===== src/rtl/ram_access_arbiter.sv =====
// ram_access_arbiter: two-client req/gnt front end for the ram128m dual-read/single-write RAM.
// Optional same-cycle write-to-read forwarding is built when RAM_ARB_BYPASS_EN is defined.
module ram_access_arbiter #(
    parameter int AW     = 27,
    parameter int DW     = 16,
    parameter int RD_LAT = 0
) (
    input  logic          clk,
    input  logic          reset,
    input  logic          c0_req,
    input  logic          c1_req,
    input  logic          c0_we,
    input  logic          c1_we,
    input  logic [AW-1:0] c0_addr,
    input  logic [AW-1:0] c1_addr,
    input  logic [DW-1:0] c0_wdata,
    input  logic [DW-1:0] c1_wdata,
    output logic          c0_gnt,
    output logic          c1_gnt,
    output logic          c0_rvalid,
    output logic          c1_rvalid,
    output logic [DW-1:0] c0_rdata,
    output logic [DW-1:0] c1_rdata,
    output logic          ram_wr,
    output logic [AW-1:0] ram_wr_addr,
    output logic [DW-1:0] ram_d_in,
    output logic [AW-1:0] ram_rd_addr_a,
    output logic [AW-1:0] ram_rd_addr_b,
    input  logic [DW-1:0] ram_d_out_a,
    input  logic [DW-1:0] ram_d_out_b
);

    logic          c0_wr_req, c1_wr_req;
    logic          c0_rd_gnt, c1_rd_gnt;
    logic          c0_wr_gnt, c1_wr_gnt;

    logic          prio_q, prio_d;
    logic          ram_wr_q, ram_wr_d;
    logic [AW-1:0] ram_wr_addr_q, ram_wr_addr_d;
    logic [DW-1:0] ram_d_in_q, ram_d_in_d;
    logic [AW-1:0] rd_addr_a_q, rd_addr_a_d;
    logic [AW-1:0] rd_addr_b_q, rd_addr_b_d;
    logic [RD_LAT:0] rv0_q, rv0_d;
    logic [RD_LAT:0] rv1_q, rv1_d;

    // prio_q names the client that wins when both want the single write port.
    always_comb begin
        c0_wr_req = c0_req & c0_we;
        c1_wr_req = c1_req & c1_we;
        c0_rd_gnt = reset & c0_req & ~c0_we;
        c1_rd_gnt = reset & c1_req & ~c1_we;
        c0_wr_gnt = reset & c0_wr_req & (~c1_wr_req | ~prio_q);
        c1_wr_gnt = reset & c1_wr_req & (~c0_wr_req | prio_q);
    end

    assign c0_gnt = c0_rd_gnt | c0_wr_gnt;
    assign c1_gnt = c1_rd_gnt | c1_wr_gnt;

    always_comb begin
        prio_d        = prio_q;
        ram_wr_d      = c0_wr_gnt | c1_wr_gnt;
        ram_wr_addr_d = ram_wr_addr_q;
        ram_d_in_d    = ram_d_in_q;
        if (c0_wr_gnt) begin
            prio_d        = 1'b1;
            ram_wr_addr_d = c0_addr;
            ram_d_in_d    = c0_wdata;
        end else if (c1_wr_gnt) begin
            prio_d        = 1'b0;
            ram_wr_addr_d = c1_addr;
            ram_d_in_d    = c1_wdata;
        end
        rd_addr_a_d = c0_rd_gnt ? c0_addr : rd_addr_a_q;
        rd_addr_b_d = c1_rd_gnt ? c1_addr : rd_addr_b_q;
    end

    // rvalid pipelines track the RAM read latency so the strobe lines up with d_out.
    always_comb begin
        rv0_d    = rv0_q;
        rv1_d    = rv1_q;
        rv0_d[0] = c0_rd_gnt;
        rv1_d[0] = c1_rd_gnt;
        for (int i = 1; i <= RD_LAT; i++) begin
            rv0_d[i] = rv0_q[i-1];
            rv1_d[i] = rv1_q[i-1];
        end
    end

    always_ff @(posedge clk or negedge reset) begin
        if (!reset) begin
            prio_q        <= 1'b0;
            ram_wr_q      <= 1'b0;
            ram_wr_addr_q <= '0;
            ram_d_in_q    <= '0;
            rd_addr_a_q   <= '0;
            rd_addr_b_q   <= '0;
            rv0_q         <= '0;
            rv1_q         <= '0;
        end else begin
            prio_q        <= prio_d;
            ram_wr_q      <= ram_wr_d;
            ram_wr_addr_q <= ram_wr_addr_d;
            ram_d_in_q    <= ram_d_in_d;
            rd_addr_a_q   <= rd_addr_a_d;
            rd_addr_b_q   <= rd_addr_b_d;
            rv0_q         <= rv0_d;
            rv1_q         <= rv1_d;
        end
    end

    assign ram_wr        = ram_wr_q;
    assign ram_wr_addr   = ram_wr_addr_q;
    assign ram_d_in      = ram_d_in_q;
    assign ram_rd_addr_a = rd_addr_a_q;
    assign ram_rd_addr_b = rd_addr_b_q;
    assign c0_rvalid     = rv0_q[RD_LAT];
    assign c1_rvalid     = rv1_q[RD_LAT];

`ifdef RAM_ARB_BYPASS_EN
    logic [RD_LAT:0] byp0_q, byp0_d;
    logic [RD_LAT:0] byp1_q, byp1_d;
    logic [DW-1:0]   bdat0_q [RD_LAT:0];
    logic [DW-1:0]   bdat0_d [RD_LAT:0];
    logic [DW-1:0]   bdat1_q [RD_LAT:0];
    logic [DW-1:0]   bdat1_d [RD_LAT:0];

    // A read colliding with the other client's granted write carries that write's data along.
    always_comb begin
        byp0_d     = byp0_q;
        byp1_d     = byp1_q;
        bdat0_d    = bdat0_q;
        bdat1_d    = bdat1_q;
        byp0_d[0]  = c0_rd_gnt & c1_wr_gnt & (c0_addr == c1_addr);
        byp1_d[0]  = c1_rd_gnt & c0_wr_gnt & (c1_addr == c0_addr);
        bdat0_d[0] = c1_wdata;
        bdat1_d[0] = c0_wdata;
        for (int i = 1; i <= RD_LAT; i++) begin
            byp0_d[i]  = byp0_q[i-1];
            byp1_d[i]  = byp1_q[i-1];
            bdat0_d[i] = bdat0_q[i-1];
            bdat1_d[i] = bdat1_q[i-1];
        end
    end

    always_ff @(posedge clk or negedge reset) begin
        if (!reset) begin
            byp0_q <= '0;
            byp1_q <= '0;
            for (int i = 0; i <= RD_LAT; i++) begin
                bdat0_q[i] <= '0;
                bdat1_q[i] <= '0;
            end
        end else begin
            byp0_q  <= byp0_d;
            byp1_q  <= byp1_d;
            bdat0_q <= bdat0_d;
            bdat1_q <= bdat1_d;
        end
    end

    assign c0_rdata = byp0_q[RD_LAT] ? bdat0_q[RD_LAT] : ram_d_out_a;
    assign c1_rdata = byp1_q[RD_LAT] ? bdat1_q[RD_LAT] : ram_d_out_b;
`else
    assign c0_rdata = ram_d_out_a;
    assign c1_rdata = ram_d_out_b;
`endif

endmodule


===== config.mk =====
export PLATFORM = ihp-sg13g2
export DESIGN_NAME = ram_access_arbiter
export DESIGN_NICKNAME = d
export VERILOG_FILES = /design/src/rtl/ram_access_arbiter.sv
export SDC_FILE = /design/constraint.sdc
export NUM_CORES = 1
export LEC_CHECK = 0
export BUFFER_PORTS_ARGS = -buffer_cell sg13g2_buf_2
export CAP_MARGIN = 20
export CORE_AREA = 24 24 179 152
export DETAILED_ROUTE_END_ITERATION = 6
export DIE_AREA = 0 0 203 176
export PLACE_DENSITY = 0.77
export SYNTH_ARGS = -nofsm -noshare
export SYNTH_HDL_FRONTEND = slang
export SYNTH_SLANG_ARGS = --single-unit

===== constraint.sdc =====
create_clock -name clk -period 0.8 [get_ports clk]
set_clock_uncertainty 0.05 [all_clocks]
set_input_delay 0 -clock clk [delete_from_list [all_inputs] [get_ports clk]]
set_output_delay 0 -clock clk [all_outputs]
set_load 0.05 [all_outputs]

Word level (Yosys, flattened, before mapping). Cells that the tools add are included.

Bitwise logic cells: 20. Reduce and logical (&&, ||, !) cells: 1. Muxes and demuxes: 6.

Operators with widths (count): 2-to-1 mux 27 bit (2); 2-to-1 mux 16 bit (2); bitwise AND 1 bit (10); NOT 1 bit (5); OR 1 bit (5); 2-to-1 mux 1 bit (2); nonzero test 2 bit (1).

Input port bits: 124. Register bits after elaboration: 101. Output and inout port bits: 134. Word-level logic and storage cells: 35.

Depth between registers and ports, before layout.
Depth after elaboration: 6. Gate-level depth with buffers: 6. Gate-level depth less buffers: 5.

Least setup slack after synthesis. OpenSTA, ideal clock, no wires.

Path kind: reg2reg. Start point: register prio_q. End point: register ram_d_in_q[0], in the netlist ram_d_in[0]. Library setup time: 0.123 ns. Arrival: 0.674 ns. Required time: 0.627 ns. Path buffers: 2. Period minus slack after synthesis: 0.847 ns. Slack: -0.047 ns. Stages on the path, launching flop included: 7. Cell sequence: dfrbpq_1 -> nand3_1 -> and3_1 -> buf_8 -> buf_8 -> a22oi_1 -> o21ai_1.

Longest elaborated chain between the ends: 4. Elaborated cells between the ends (all ways): 7. Those cells by class: mux: 1; bitwise: 5; reduce/logical: 1.

RTL lines: from (decl) (line 37) `logic prio_q, prio_d;`; from (signal assigned) (line 100) `prio_q <= prio_d;`; NOT 1 bit (line 52) `c0_wr_gnt = reset & c0_wr_req & (~c1_wr_req | ~prio_q);`; OR 1 bit (line 52); bitwise AND 1 bit (line 52); 2-to-1 mux 16 bit or nonzero test 2 bit (tied branches); to (signal assigned) (line 103) `ram_d_in_q <= ram_d_in_d;`; to (decl) (line 40) `logic [DW-1:0] ram_d_in_q, ram_d_in_d;`.

Parallel ways exist; a longest one is shown, timed or not. A chain may end at the register's enable or synchronous reset.

Worst setup path in the final report.
Start point: register prio_q. End point: register ram_d_in_q[15], in the netlist ram_d_in[15].

The elaborated chain is that of the path after synthesis.

==> metrics.md <==
| Metric | Value |
|---|---|
| Die height | 176 um |
| Cell Area, Synth | 7950 um2 |
| Sw Pwr | 4.43 mW |
| Fin util | 67.9% |
| Well Taps | 0 |
| YS warnings | 1 |
| Fmax achieved | 942 MHz |
| Post-route minimum period | 1060 ps |
| Worst Reg-to-Reg Cells | 7 |
| Largest stage delay, worst path | 180 ps |
| Vias in the first global route | 4,424 |
| Failing checks | fanout limit, setup timing |
| Flop pwr share | 48.7% |
| Static Leak | 543 nW |
| Combinational power share | 24.0% |
| I/O pin count | 258 |
| Clock power frac | 27.3% |
| RSZ-0062 raised after global routing | true |
| Dominant synthesized flop cell | dfrbpq_1 |
| Synth top cells by count | dfrbpq_1, mux2_1, a22oi_1, inv_1, buf_1 |
| Outcome | finished, violations left |
| Post-DR vias/cell | 5.64 |
| Critical path class | flip-flop to flip-flop |
| Port-buffer cells | 193 |
| Total global-route track usage | 9.77% |
| Placed cell count | 581 |
| Crit path DAT | 1180 ps |
| Post-DP HPWL | 17.0 mm |
| Crit path max-delay cell type | dfrbpq_1 |
| Synth Net Count | 491 |
| DR WL Metal4 | 444 um |
| Setup slack after layout | -261 ps |
| Worst min path class | input port to async pin |
| Max transition margin | 89.7% |
| # rows | 33 |
| Die width | 203 um |
| Routed Antenna Nets | 0 |
| Fin crit share | 133% |
| RR Endpoint | ram_d_in[15] |
| Largest net degree at the start of global routing | 17 |
| CTS buffer count | 17 |
| Synth Register Bits | 101 |
| Max-fanout violation count | 1 |
| Area delta synth->final | 64.6% |
| CP required | 920 ps |
| Synth unique cells | 23 |
| Setup violations, final | 46 |
| Die area | 35,700 um2 |
| CTS H-tree lvls | 4 |
| Origin of the worst setup path | prio_q |
| Peak VDD IR | 0.0103 V |
| Slew Viols, Final | 0 |
| Routed WL per cell | 35.7 um |
| First-pass GRT wire length | 37.8 mm |
| Buf/Inv on CP | 3 |
| Startpoint Class | flip-flop |
| Fin cells | 741 |
| Worst skew pair latency | 290 ps |
| Gpl congestion | 0.576 |
| Initial core utilization | 41.2% |
| Clk pin slew, worst setup/hold paths | 30 ps |
| CTS tree | built |
| Worst-Margin Slew | 259 ps |
| Share of cells above drive strength 1 | 37.9% |
| # DRC | 0 |
| Internal cell power | 12.4 mW |
| Nets | 856 |
| DRT Wirelength | 26.4 mm |
| Count leader, synth | dfrbpq_1 |
| Top cell type by total area after synthesis | dfrbpq_1 |
| Grt total ovfl | 0 |
| WP depth | 7 |
| Max cap viols | 0 |
| Initial antenna violation count | 0 |
| CTS sink count | 101 |
| Clk root buf | buf_8 |
| Drt pass-1 iters | 4 |
| Core Footprint | 19,300 um2 |
| Synth top area cells | dfrbpq_1, mux2_1, a22oi_1, o21ai_1, buf_1 |
| CP Capture Type | flip-flop |
| Share of the synthesized area in the top cell type | 62.2% |
| CP max FO | 8 |
| Gate Count Post-Synth | 367 |
| Initial DRC count | 218 |
| Via Count | 4,178 |
| Sw Share | 26.3% |
| Worst setup path endpoint | ram_d_in[15] |
| CTS Buffer Depth | 2 |
| Synthesized area per cell | 21.7 um2 |
| Critical-path cell list | nand3_1 -> buf_1 -> and3_2 -> buf_8 -> buf_16 -> a22oi_1 -> o21ai_1 |
| Seq/Total Area, Yosys | 62.2% |
| Final hold vios | 0 |
| R2R Setup Slk | -260 ps |
| Top Family by Delay on Critical Path | buffers and inverters |
| DR WL Metal3 | 11.2 mm |
| # diodes | 0 |
| Wl on Metal2 | 14.8 mm |
| Worst R2R Start | prio_q |
| Power density over the cells | 1280 nW/um2 |
-- what timing repair did --
item / CTS / global route
setup buffers: 7 / 9
pin swaps: 4 / 24
gates resized for setup: 5 / 17
hold endpoints to repair: 130 / 0
setup endpoints to repair: 46 / 46
hold buffers: 119 / 0
-- power by group through the flow --
stage | Clock [mW] | Sequential (mW) | Combinational (mW)
after global placement | 0 | 8.19 | 3.38
after CTS | 4.63 | 8.18 | 3.97
after global routing | 4.84 | 8.26 | 4.22
after floorplan | 0 | 9.64 | 0.829
after detailed placement | 0 | 8.22 | 3.43
final | 4.59 | 8.20 | 4.03
-- cell families after synthesis --
family	share of synthesized area (%)
AO/OA/AOI/OAI	11.8
buffers and inverters	11.1
multiplexers	12.3
AND/OR/NAND/NOR	2.56
flip-flops	62.2
-- layout make-up --
cell class	instances	area, um2
inverter	45	247
clock buffer	17	749
fill	810	6190
clock inverter	11	59.9
multi-input combinational	167	2160
timing repair buffer	400	4920
sequential	101	4950
-- state kept, by name (all words and copies together) (netlist names) --
register       count
c0_rvalid          1
ram_wr             1
c1_rvalid          1
ram_d_in          16
ram_rd_addr_a     27
ram_rd_addr_b     27
prio_q             1
ram_wr_addr       27
-- worst register-to-register path: stages (launching register included) --
cell and delay (ps):
dfrbpq_1 180, nand3_1 100, buf_1 100, and3_2 110, buf_8 100, buf_16 80
a22oi_1 120, o21ai_1 90
-- layer usage --
layer   global-route usage [%]  part of all wire, %
Metal3                    14.8                   42
Metal2                    25.5                   56
Metal5                       0                    0
Metal4                   0.124                  1.7
-- stage by stage --
step                instance area, um2  hold slack (ps)  TNS (ps)  worst slack [ps]  total power, mW
floorplan                         7970             47.0      -692             -29.1             10.5
global placement                 10100            -49.8     -4540              -107             11.6
detailed placement               10100            -49.8     -6990              -140             11.7
CTS                              12900             4.22     -7330              -216             16.8
global route                     13100             28.6    -10490              -307             17.3
finish                           13100             17.1     -8330              -261             16.8
-- worst min path at each step --
| stage | to | cells past startpoint | slack [ps] | from |
|---|---|---|---|---|
| finish | prio_q | 2 | 20 | reset |
| global route | ram_d_in[4] | 2 | 30 | reset |
| CTS | ram_d_in[4] | 2 | 4 | reset |
| detailed placement | c0_rdata[13] | 0 | -50 | ram_d_out_a[13] |
| global placement | c0_rdata[13] | 0 | -50 | ram_d_out_a[13] |
| floorplan | c0_rvalid | 0 | 50 | reset |
-- layout by cell type (no fill, tap or decap), drive strengths merged --
| master | n |
|---|---|
| dfrbpq | 101 |
| nor2 | 1 |
| inv | 56 |
| dlygate4sd3 | 119 |
| buf | 298 |
| a21oi | 14 |
| o21ai | 30 |
| mux2 | 54 |
| nor2b | 1 |
| nand3b | 1 |
| nand3 | 2 |
| and2 | 1 |
| a21o | 1 |
| nand2b | 1 |
| a22oi | 44 |
| and3 | 1 |
| nand2 | 16 |
Power figures use the tool's default switching activity.
